==> src/rtl/z2_cycle_ctrl.sv <==
// Zorro II slave bus-cycle controller: synchronises 68000 strobes, latches one target per cycle,
// and drives DTACK/OVR enables. Define Z2_TIMEOUT_EN to abort hung DATA phases with a BERR request.
module z2_cycle_ctrl #(
  parameter int          NUM_TGT        = 5,
  parameter int          SYNC_STAGES    = 2,
  parameter logic [7:0]  OVR_MASK       = 8'b0001_0110,
  parameter int          TIMEOUT_W      = 8,
  parameter int          TIMEOUT_CYCLES = 200
) (
  input  logic               MEMCLK,
  input  logic               RESET_n,
  input  logic               AS_n,
  input  logic               UDS_n,
  input  logic               LDS_n,
  input  logic               RW,
  input  logic               BERR_n,
  input  logic [NUM_TGT-1:0] tgt_sel,
  input  logic [NUM_TGT-1:0] tgt_ready,
  output logic [2:0]         z2_state,
  output logic [NUM_TGT-1:0] active_tgt,
  output logic               as_sync_n,
  output logic               uds_sync_n,
  output logic               lds_sync_n,
  output logic               rw_sync,
  output logic               cycle_start,
  output logic               cycle_end,
  output logic               dtack_oe,
  output logic               ovr_oe,
  output logic               berr_req
);

  typedef enum logic [2:0] {
    ST_IDLE  = 3'd0,
    ST_START = 3'd1,
    ST_DATA  = 3'd2,
    ST_END   = 3'd3,
    ST_ERR   = 3'd4
  } state_t;

  localparam logic [NUM_TGT-1:0] OVR_M = OVR_MASK[NUM_TGT-1:0];

  if (TIMEOUT_CYCLES >= (1 << TIMEOUT_W)) begin : g_bad_timeout
    $error("TIMEOUT_CYCLES does not fit in TIMEOUT_W bits");
  end

  state_t               state_q;
  logic [SYNC_STAGES:0]   as_sh_q;
  logic [SYNC_STAGES-1:0] uds_sh_q, lds_sh_q, rw_sh_q, berr_sh_q;
  logic [NUM_TGT-1:0]   active_q;
  logic                 dtack_q, start_q, end_q;
  logic                 as_start_n, berr_sync_n, strobe_low, ready_hit;

  function automatic logic [NUM_TGT-1:0] lowest_bit(input logic [NUM_TGT-1:0] v);
    lowest_bit = '0;
    for (int i = NUM_TGT - 1; i >= 0; i--) begin
      if (v[i]) begin
        lowest_bit    = '0;
        lowest_bit[i] = 1'b1;
      end
    end
  endfunction

  // AS_n carries one extra stage so the cycle only opens once decode has settled.
  always_ff @(posedge MEMCLK or negedge RESET_n) begin
    if (!RESET_n) begin
      as_sh_q   <= '1;
      uds_sh_q  <= '1;
      lds_sh_q  <= '1;
      rw_sh_q   <= '1;
      berr_sh_q <= '1;
    end else begin
      as_sh_q[0]   <= AS_n;
      uds_sh_q[0]  <= UDS_n;
      lds_sh_q[0]  <= LDS_n;
      rw_sh_q[0]   <= RW;
      berr_sh_q[0] <= BERR_n;
      for (int i = 1; i <= SYNC_STAGES; i++) as_sh_q[i] <= as_sh_q[i-1];
      for (int i = 1; i < SYNC_STAGES; i++) begin
        uds_sh_q[i]  <= uds_sh_q[i-1];
        lds_sh_q[i]  <= lds_sh_q[i-1];
        rw_sh_q[i]   <= rw_sh_q[i-1];
        berr_sh_q[i] <= berr_sh_q[i-1];
      end
    end
  end

  assign as_sync_n   = as_sh_q[SYNC_STAGES-1];
  assign as_start_n  = as_sh_q[SYNC_STAGES];
  assign uds_sync_n  = uds_sh_q[SYNC_STAGES-1];
  assign lds_sync_n  = lds_sh_q[SYNC_STAGES-1];
  assign rw_sync     = rw_sh_q[SYNC_STAGES-1];
  assign berr_sync_n = berr_sh_q[SYNC_STAGES-1];
  assign strobe_low  = !uds_sync_n || !lds_sync_n;
  assign ready_hit   = |(tgt_ready & active_q);

`ifdef Z2_TIMEOUT_EN
  localparam logic [TIMEOUT_W-1:0] TO_LAST = TIMEOUT_W'(TIMEOUT_CYCLES - 1);
  logic [TIMEOUT_W-1:0] cnt_q;
  logic                 berr_q;
`endif

  // Abort on AS release beats external BERR, which beats target ready.
  always_ff @(posedge MEMCLK or negedge RESET_n) begin
    if (!RESET_n) begin
      state_q  <= ST_IDLE;
      active_q <= '0;
      dtack_q  <= 1'b0;
      start_q  <= 1'b0;
      end_q    <= 1'b0;
`ifdef Z2_TIMEOUT_EN
      cnt_q    <= '0;
      berr_q   <= 1'b0;
`endif
    end else begin
      start_q <= 1'b0;
      end_q   <= 1'b0;
      case (state_q)
        ST_IDLE: begin
          dtack_q <= 1'b0;
          if (!as_start_n && |tgt_sel) begin
            state_q  <= ST_START;
            active_q <= lowest_bit(tgt_sel);
            start_q  <= 1'b1;
          end
        end
        ST_START: begin
          if (as_sync_n) begin
            state_q  <= ST_IDLE;
            active_q <= '0;
            end_q    <= 1'b1;
          end else if (!berr_sync_n) begin
            state_q <= ST_END;
          end else if (strobe_low) begin
            state_q <= ST_DATA;
`ifdef Z2_TIMEOUT_EN
            cnt_q   <= '0;
`endif
          end
        end
        ST_DATA: begin
          if (as_sync_n) begin
            state_q  <= ST_IDLE;
            active_q <= '0;
            end_q    <= 1'b1;
          end else if (!berr_sync_n) begin
            state_q <= ST_END;
          end else if (ready_hit) begin
            state_q <= ST_END;
            dtack_q <= 1'b1;
          end
`ifdef Z2_TIMEOUT_EN
          else begin
            if (cnt_q != '1) cnt_q <= cnt_q + 1'b1;
            if (cnt_q == TO_LAST) begin
              state_q <= ST_ERR;
              berr_q  <= 1'b1;
            end
          end
`endif
        end
        ST_END: begin
          if (as_sync_n) begin
            state_q  <= ST_IDLE;
            dtack_q  <= 1'b0;
            active_q <= '0;
            end_q    <= 1'b1;
          end
        end
`ifdef Z2_TIMEOUT_EN
        ST_ERR: begin
          if (as_sync_n) begin
            state_q  <= ST_IDLE;
            berr_q   <= 1'b0;
            active_q <= '0;
            end_q    <= 1'b1;
          end
        end
`endif
        default: begin
          state_q  <= ST_IDLE;
          active_q <= '0;
          dtack_q  <= 1'b0;
        end
      endcase
    end
  end

`ifdef Z2_TIMEOUT_EN
  assign berr_req = berr_q;
`else
  assign berr_req = 1'b0;
`endif

  assign z2_state    = state_q;
  assign active_tgt  = active_q;
  assign cycle_start = start_q;
  assign cycle_end   = end_q;
  // Raw AS_n gating lets both enables drop the instant the master ends the cycle.
  assign dtack_oe    = dtack_q && !AS_n && |(active_q & OVR_M);
  assign ovr_oe      = |(tgt_sel & OVR_M) && !AS_n;

endmodule

==> config.mk <==
export PLATFORM = asap7
export DESIGN_NAME = z2_cycle_ctrl
export DESIGN_NICKNAME = d
export VERILOG_FILES = /design/src/rtl/z2_cycle_ctrl.sv
export SDC_FILE = /design/constraint.sdc
export NUM_CORES = 1
export LEC_CHECK = 0
export BUFFER_PORTS_ARGS = -buffer_cell BUFx2_ASAP7_75t_R
export CAP_MARGIN = 20
export CELL_PAD_IN_SITES_DETAIL_PLACEMENT = 1
export CELL_PAD_IN_SITES_GLOBAL_PLACEMENT = 1
export CORE_AREA = 1 1 10.2 5.9
export CORNER = BC
export CTS_CLUSTER_SIZE = 16
export DETAILED_ROUTE_END_ITERATION = 6
export DIE_AREA = 0 0 11.2 6.9
export GPL_TIMING_DRIVEN = 0
export PLACE_DENSITY = 0.8
export SLEW_MARGIN = 10
export SYNTH_ARGS = -nofsm -noshare
export SYNTH_HDL_FRONTEND = slang
export SYNTH_SLANG_ARGS = --single-unit
==> constraint.sdc <==
# times in ps, capacitances in fF
create_clock -name MEMCLK -period 170 [get_ports MEMCLK]
set_input_delay 17 -clock MEMCLK [delete_from_list [all_inputs] [get_ports MEMCLK]]
set_output_delay 17 -clock MEMCLK [all_outputs]
set_load 2 [all_outputs]
==> Yosys cells after proc, flatten, opt, wreduce, memory -nomap -nowiden <==
Cells that the tools add are included.
{ "op_classes": {"n_reduce_logical": 18, "n_eq_ne": 11, "magnitude_cmp": 0, "bitwise": 2, "div": 0, "mul": 0, "mux": 26, "shift": 0, "add_sub_neg": 0} }
{ "op_table": {"columns": ["op", "count"], "rows": [
  ["two-way mux 5 bit", 7],
  ["two-way mux 3 bit", 8],
  ["case mux 3 bit (4 select lines)", 1],
  ["inequality test 2 bit, second input constant", 5],
  ["case mux 5 bit (2 select lines)", 1],
  ["OR reduction 5 bit", 2],
  ["OR reduction 3 bit", 3],
  ["two-way mux 1 bit", 8],
  ["inequality test 4 bit, second input constant", 2],
  ["== test 3 x 2 -> 1 bit, second input constant", 2],
  ["AND 5 bit", 1],
  ["AND reduction 5 bit", 1],
  ["logical AND 1 bit", 4],
  ["logical NOT 1 bit", 4],
  ["AND reduction 4 bit", 1],
  ["== test 3 x 1 -> 1 bit, second input constant", 1],
  ["logical NOT 3 bit", 1],
  ["case mux 1 bit (3 select lines)", 1],
  ["inequality test 2 x 1 -> 1 bit, second input constant", 1],
  ["AND reduction 2 bit", 1],
  ["logical OR 1 bit", 1],
  ["NOT 1 bit", 1]
]} }
{ "totals": {"elab_cells": 67, "latchBits": 0, "romBits": 0, "mem_count": 0, "ff_bits": 22, "ramBits": 0, "output_inout_bits": 17} }

==> Logic depth before layout (Yosys ltp) <==
Gate-level depths: netlist of the first run.
{ "depth": {"word_depth": 7, "depth_mapped": 7, "depth_no_buf": 5} }

==> Worst setup path before layout of the first run <==
Ideal clock, no wire load.
{ "synth_path": {"kind": "reg2reg", "from": "register state_q[0], in the netlist z2_state[0]", "to": "register active_q[3], in the netlist active_tgt[3]", "path_buffers": 2, "setup_slack_ps": -5.6, "period_less_slack_ps": 175.6, "t_arrival_ps": 160.9, "stages_incl_launch_ff": 8, "path_cell_list": "DFFASRHQNx1 BUFx4f AND2x4 OA211x2 BUFx6f OR2x6 AND5x1 AO21x2"} }
{ "synth_via": {"elab_chain_len": 4} }
{ "synth_rtl": {"columns": ["item", "line", "text"], "rows": [
  ["start, declared", "46", "state_t state_q;"],
  ["start signal, assigned", "105", "state_q <= ST_IDLE;"],
  ["start signal, assigned", "121", "state_q <= ST_START;"],
  ["start signal, assigned", "128", "state_q <= ST_IDLE;"],
  ["== test 3 x 2 -> 1 bit or == test 3 x 1 -> 1 bit (tied branches)", "117", "case (state_q)"],
  ["OR reduction 3 bit (no source line)", null, null],
  ["inequality test 2 x 1 -> 1 bit (no source line)", null, null],
  ["AND reduction 2 bit (no source line)", null, null],
  ["end signal, assigned", "122", "active_q <= lowest_bit(tgt_sel);"],
  ["end, declared", "49", "logic [NUM_TGT-1:0] active_q;"]
]} }
Several ways; a longest one is shown, not always the timed one.
A chain may end at the register's enable or synchronous reset.

==> Worst setup path in the final report of the first run <==
{ "layout_path": {"from": "register state_q[1], in the netlist z2_state[1]", "to": "register active_q[2], in the netlist active_tgt[2]"} }
The elaborated chain is that of the path after synthesis.

==> metrics.md, run 1 <==
| Metric | Value |
|---|---|
| Static Leak | 0.00997 uW |
| Tot GR Track Use | about 5.6% |
| Clock Latency Late Sink | roughly 35 ps |
| Register area share after synthesis | 54.4% |
| Die width | around 11 um |
| Net switching power | around 260 uW |
| Syn Area/Cell | around 0.15 sq um |
| Cell Area, Synth | roughly 15 sq um |
| Wirelength per Cell | approximately 1.6 um |
| Synth Instances | 96 |
| Violated checks | negative setup slack |
| Clock power frac | roughly an eighth |
| Overflow after GRT | 0 |
| Synth Flop Type | DFFASRHQNx1 |
| CP Launch Type | flop |
| WL final | about 330 um |
| Critical path arrival | ~190 ps |
| Final period demand of the worst path | between 150 and 200 ps |
| Worst Setup Path Type | flop to flop |
| ANT cells | 0 |
| Vias in the first global route | 1199 |
| Headroom to the max-slew limit | 73.4% |
| Setup TNS Final | -0.820 ps |
| Die span in y | around 6.9 um |
| Worst-Margin Slew | about 85 ps |
| First-pass GRT wire length | approximately 550 um |
| CORE AREA | between 40 and 50 sq um |
| Routed Antenna Nets | 0 |
| Share of flip-flops with an asynchronous set or reset | 100% |
| Clk root buf | BUFx2 |
| Layout cell share with drive strength beyond 1 | 46.3% |
| Unrepaired setup endpoints after global routing | true |
| Clock tree buffer depth | 2 |
| Synth Warn # | 1 |
| Switching share of power | 36.9% |
| Yosys reg bits | 21 |
| Reg clk slew, reported paths | roughly 26 ps |
| Peak VDD IR | between 7 and 8 mV |
| Count leader, synth | INVx1 |
| Top post-synthesis cells by area | DFFASRHQNx1 54%, INVx1 6.6%, AO21x1 3.6%, OA21x2 2.8%, NAND2x1 2.4% |
| Max Cap Viol | 0 |
| Largest net degree at the start of global routing | 22 |
| DRT Pass-1 Iters | 3 |
| Hold Fails Final Rpt | 0 |
| Pre-CTS WS | -5.80 ps |
| CP endpoint kind | flop |
| Nets | 193 |
| Gpl congestion | approximately 0.5 |
| TritonCTS Buffers | 3 |
| Row cnt | 17 |
| Synth area leader | DFFASRHQNx1 |
| DR vias | around 1100 |
| Outcome | complete, but fails checks |
| Fin crit share | 100% |
| Internal power | about 450 uW |
| Clk sinks | 21 |
| Top-level I/O count | 34 |
| Fmax | a little under 6000 MHz |
| Vias per cell | ~5.5 |
| Hpwl dp | between 200 and 300 um |
| Worst Path Max Fanout | 7 |
| Setup ws final | -0.820 ps |
| # DRC | 0 |
| Area grow syn2layout | 44.0% |
| PortBufs | 31 |
| CP required | approximately 190 ps |
| Core Util, Final | about half |
| H-tree Lvls | 1 |
| Sequential share of power | 29.3% |
| Die footprint | 77.3 sq um |
| Combinational share of power | between 50% and 60% |
| Pwr Density | roughly 33000 nW/um^2 |
| Synth cell types | 33 |
| Final setup vio count | 1 |
| Share of the synthesized area in the top cell type | 54.4% |
| TritonCTS clock tree | done |
| Initial Util | between 30% and 40% |
| Iter 0 DRT Violations | 8 |
| Setup Skew | a little over 3 ps |
| Commonest cells in the netlist | 22 x INVx1, 21 x DFFASRHQNx1, 6 x AO21x1 |
| Max Slew Vio Count | 0 |
| Worst hold path class | input pin to flop |
per-layer routing:
layer | vias to the layer above | global-route usage (%) | wire length (um)
M7 | - | 0 | 0
M6 | 0 | 0 | 0
M5 | 0 | 1.70 | 14
M4 | 20 | 3.27 | 37
M3 | 70 | 10.6 | 153
M2 | 614 | 12.0 | 128
M1 | 439 | - | -
logic make-up (layout without fill, tap and decap cells):
kind of cell / count (synthesis) / in the layout / synth area share (%)
buffers and inverters: 28 / 86 / 10.8
AND/OR/NAND/NOR: 26 / 26 / 19.0
flip-flops: 21 / 21 / 54.4
AO/OA/AOI/OAI: 19 / 19 / 15.2
other: 2 / 23 / 0.598
metrics by stage:
step                      power (uW)  cells  hold WS (ps)  cell area [sq um]
after floorplan                  480    117         -8.79               15.7
after global placement           543    182          18.1               19.0
after detailed placement         549    182          18.2               19.0
after CTS                        697    207         0.159               20.9
after global routing             731    209         0.517               21.1
final                            705    209          1.71               21.1
repair_timing:
| item | CTS | global route |
|---|---|---|
| pin swaps | 6 | 5 |
| hold buffers | 12 | 1 |
| endpoints found under the hold margin | 18 | 4 |
| endpoints found under the setup margin | 5 | 4 |
| resized for setup | 0 | 0 |
| setup buffers | 10 | 1 |
power groups by stage:
stage / logic (uW) / registers, uW / clock network, uW
floorplan: 271 / 209 / 0
global route: 428 / 208 / 95.0
finish: 412 / 207 / 86.9
detailed placement: 338 / 212 / 0
global placement: 332 / 211 / 0
CTS: 400 / 207 / 90.2
worst max-delay path: stages (launching register included):
cell	delay (ps)
DFFASRHQNx1	46
BUFx6f	17
AND2x4	14
OA211x2	24
OR2x6	19
AND4x2	23
AO21x1	12
cell usage in the layout, fill, tap and decap left out, types with 2 or more instances in the layout:
master	netlist	layout
BUFx3	0	11
BUFx2	2	50
AO22x1	2	2
TIEHIx1	1	21
OR3x1	4	4
AND3x1	2	2
AO21x1	6	6
INVx1	22	22
OR2x2	2	2
AND4x2	2	2
NAND2x1	4	4
TIELOx1	1	2
NOR2x1	2	2
OA21x2	4	4
BUFx6f	2	2
DFFASRHQNx1	21	21
OR4x1	2	2
flip-flops by register name, summed over array words and instances (netlist names), 2 cells and up:
register	flops
active_tgt	5
as_sh_q	3
berr_sh_q	2
lds_sh_q	2
rw_sh_q	2
uds_sh_q	2
z2_state	2
worst paths after layout:
check | slack (ps) | depth (start not counted) | start | end
worst min register to register | 32 | 1 | lds_sh_q[0] | lds_sh_q[1]
max in group asynchronous | 113 | 3 | RESET_n | uds_sh_q[0]
worst max-delay path | -0.8 | 6 | z2_state[1] | active_tgt[2]
min in group asynchronous | 9 | 3 | RESET_n | dtack_q
worst min-delay path | 2 | 3 | RW | rw_sh_q[0]
worst max register to register | -0.8 | 6 | z2_state[1] | active_tgt[2]
final cells by class:
type                            count  area [sq um]
Fill cell                         304          20.8
Inverter                           23          1.02
Clock buffer                        4         0.292
Buffer                              4         0.437
Multi-Input combinational cell     45          5.18
Tap cell                           34         0.991
Timing Repair Buffer               55          4.17
Sequential cell                    21          7.96
Tie cell                           23          1.01
(Power assumes the default switching activity.)
==> inputs of run 2 (changes only) <==
- CORE_AREA: 1 1 10.2 5.9 -> 1 1 7.5 7.7
- DIE_AREA: 0 0 11.2 6.9 -> 0 0 8.5 8.7
- PLACE_DENSITY: 0.8 -> 0.81
==> run 2 against run 1 <==
Against the previous run:
- the run now ends clean
- non-clock buffer count down 5
- final area is 0.28% higher
- combinational power decreased by 6.3%
- sequential cell count did not move
- count of clock-buffer cells in the layout did not move
- via count down 5.5%
- sequential power barely moved
- worst setup slack improved by 3.5 ps
- routed wire length down 8.7%
- critical endpoint is now active_tgt[4]
==> metrics.md, run 2 (synthesized netlist as in run 1, its figures left out) <==
| Metric | Value |
|---|---|
| Largest register FFs | 5 (unchanged) |
| Vias per cell | 4.95 (was 5.47) |
| Post-route cell area | 21.1 sq um (about the same) |
| Die width | 8.50 um (was 11.2 um) |
| Pwr Density | 32200 nW/um^2 (was 33500 nW/um^2) |
| Critical Path Max Stage Delay | 46 ps (about the same) |
| Final Power | 680 uW (was 705 uW) |
| Most common cell after layout, fill and taps aside | BUFx2 (unchanged) |
| Switching share of power | 37.2% (was 36.9%) |
| Iter 0 DRT Violations | 4 (was 8) |
| CP Launch Type | flop (unchanged) |
| CP top delay family | simple AND/OR/NAND/NOR gates (unchanged) |
| Fillers | 309 (was 304) |
| R2R setup slack | 3 ps (was -0.8 ps) |
| Headroom to the max-slew limit | 75.1% (was 73.4%) |
| Clk root buf | BUFx2 (unchanged) |
| Reg clk slew, reported paths | 27 ps (was 26 ps) |
| Tot GR Track Use | 5.53% (was 5.60%) |
| H-tree Lvls | 1 (unchanged) |
| Max Cap Viol | 0 (unchanged) |
| Outcome | complete, no violations (was complete, but fails checks) |
| Setup Skew | 3.17 ps (was 3.02 ps) |
| Highest metal used | M5 (unchanged) |
| Largest net degree at the start of global routing | 22 (unchanged) |
| Pre-CTS WS | -6.09 ps (was -5.80 ps) |
| WL final | 304 um (was 333 um) |
| Worst R2R Start | z2_state[0] (was z2_state[1]) |
| DR vias | 1080 (was 1143) |
| Wirelength per Cell | 1.39 um (was 1.59 um) |
| Critical path arrival | 192 ps (was 193 ps) |
| Crit-path cells | BUFx6f > AND2x4 > OA211x2 > OR2x6 > AND4x2 > AO21x1 (unchanged) |
| Wire length on M4 | 22 um (was 37 um) |
| ANT cells | 0 (unchanged) |
| Worst r2r dst | active_tgt[4] (was active_tgt[2]) |
| CP endpoint kind | flop (unchanged) |
| M3 wire len | 158 um (was 153 um) |
| Clock power frac | 13.0% (was 12.3%) |
| DRT Pass-1 Iters | 2 (was 3) |
| Final setup vio count | 0 (was 1) |
| Nets | 188 (was 193) |
| Worst-Margin Slew | 79.7 ps (was 85.2 ps) |
| Unrepaired setup endpoints after global routing | false (was true) |
| R2R cell count | 6 (unchanged) |
| Final hold slack | 0.0961 ps (was 1.71 ps) |
| Internal power | 427 uW (was 445 uW) |
| Die footprint | 74.0 sq um (was 77.3 sq um) |
| TritonCTS clock tree | done (unchanged) |
| Static Leak | 0.00976 uW (was 0.00997 uW) |
| Initial Util | 35.1% (was 34.9%) |
| Clock tree buffer depth | 2 (unchanged) |
| WP buf/inv | 1 (unchanged) |
| Die span in y | 8.70 um (was 6.90 um) |
| Dpl cell area | 19.4 sq um (was 19.0 sq um) |
| Routed Antenna Nets | 0 (unchanged) |
| TritonCTS Buffers | 3 (unchanged) |
| Area grow syn2layout | 44.4% (was 44.0%) |
| Clock Latency Late Sink | 35 ps (about the same) |
| Vias in the first global route | 1120 (was 1199) |
| Row cnt | 24 (was 17) |
| Net switching power | 253 uW (was 260 uW) |
| CORE AREA | 41.6 sq um (was 41.9 sq um) |
| Max Slew Vio Count | 0 (unchanged) |
| Layout cell share with drive strength beyond 1 | 45.3% (was 46.3%) |
| Worst Path Max Fanout | 6 (was 7) |
| Overflow after GRT | 0 (unchanged) |
| Most frequent cells in the layout | 49 x BUFx2, 22 x INVx1, 21 x DFFASRHQNx1, 21 x TIEHIx1 (was 50 x BUFx2, 22 x INVx1, 21 x DFFASRHQNx1, 21 x TIEHIx1, 11 x BUFx3) |
| Hpwl dp | 241 um (was 252 um) |
| Gpl congestion | 0.503 (was 0.486) |
| Hold Fails Final Rpt | 0 (unchanged) |
| # DRC | 0 (unchanged) |
| CP required | 195 ps (was 192 ps) |
| DRT M2 WL | 104 um (was 128 um) |
| Combinational share of power | 56.7% (was 58.4%) |
| Core Util, Final | 50.7% (was 50.3%) |
| Top-level I/O count | 34 (unchanged) |
| Peak VDD IR | 5.79 mV (was 7.57 mV) |
| Fmax | 5980 MHz (was 5850 MHz) |
| Final period demand of the worst path | 167 ps (was 171 ps) |
| First-pass GRT wire length | 502 um (was 546 um) |
| PortBufs | 31 (unchanged) |
| Clk sinks | 21 (unchanged) |
| CP max-delay cell | DFFASRHQNx1 (unchanged) |
| Sequential share of power | 30.3% (was 29.3%) |
| Setup ws final | 2.70 ps (was -0.820 ps) |
| Worst hold path class | input pin to asynchronous set/reset pin (was input pin to flop) |
| Fin crit share | 98.4% (was 100%) |
| Worst Setup Path Type | flop to flop (unchanged) |
run 2: cell count changes in the layout (fill, tap and decap cells not counted):
cell,before,now
AO22x1,2,1
AO22x2,0,1
BUFx2,50,49
BUFx3,11,6
BUFx6f,2,3
run 2: final cells by class:
cell class	instances	area [sq um]	area share (%)
timing repair buffer	50	3.81	18.0
sequential	21	7.96	37.7
clock buffer	4	0.292	1.38
inverter	23	1.02	4.83
tap	48	1.40	6.63
multi-input combinational	45	5.19	24.6
buffer	4	0.437	2.07
tie	23	1.01	4.77
run 2: metrics by stage:
| stage | std cells | TNS (ps) |
|---|---|---|
| floorplan | 117 | 0 |
| global placement | 196 | -10.3 |
| detailed placement | 196 | -14.6 |
| CTS | 216 | 0 |
| global route | 218 | 0 |
| finish | 218 | 0 |
run 2: worst max-delay path by stage:
stage                            from            end  slack (ps)  cells past startpoint
after floorplan           z2_state[1]  active_tgt[2]         0.1                      7
after global placement    z2_state[1]  active_tgt[2]          -4                      7
after detailed placement  z2_state[1]  active_tgt[4]          -6                      7
after CTS                 z2_state[1]    z2_state[0]         0.6                      6
after global routing      z2_state[0]  active_tgt[4]         0.3                      6
final                     z2_state[0]  active_tgt[4]           3                      6
run 2: what timing repair did:
action,4_1_cts,5_1_grt
hold buffers,12,0
gates resized for setup,0,1
hold endpoints to repair,16,0
setup endpoints to repair,4,3
setup buffers,5,2
pin swaps,1,7
run 2: worst register-to-register path, delay by kind of cell, from the launching register on:
family | cells | stage delay [ps]
and+or+nand+nor | 3 | 60
DFF | 1 | 46
buffers and inverters | 1 | 17
AOI/OAI and AO/OA | 2 | 36
run 2: routing by layer:
layer,track usage [%],vias up
M3,12.0,55
M4,1.81,21
M2,10.4,575
M1,-,429
M6,0,0
M7,0,-
M5,2.61,0
run 2: power by group through the flow:
stage | Combinational (uW) | Sequential [uW] | Clock [uW]
2_1_floorplan | 271 | 209 | 0
3_3_place_gp | 331 | 211 | 0
3_5_place_dp | 337 | 211 | 0
4_1_cts | 371 | 206 | 89.1
5_1_grt | 402 | 207 | 94.2
6_report | 386 | 206 | 88.2
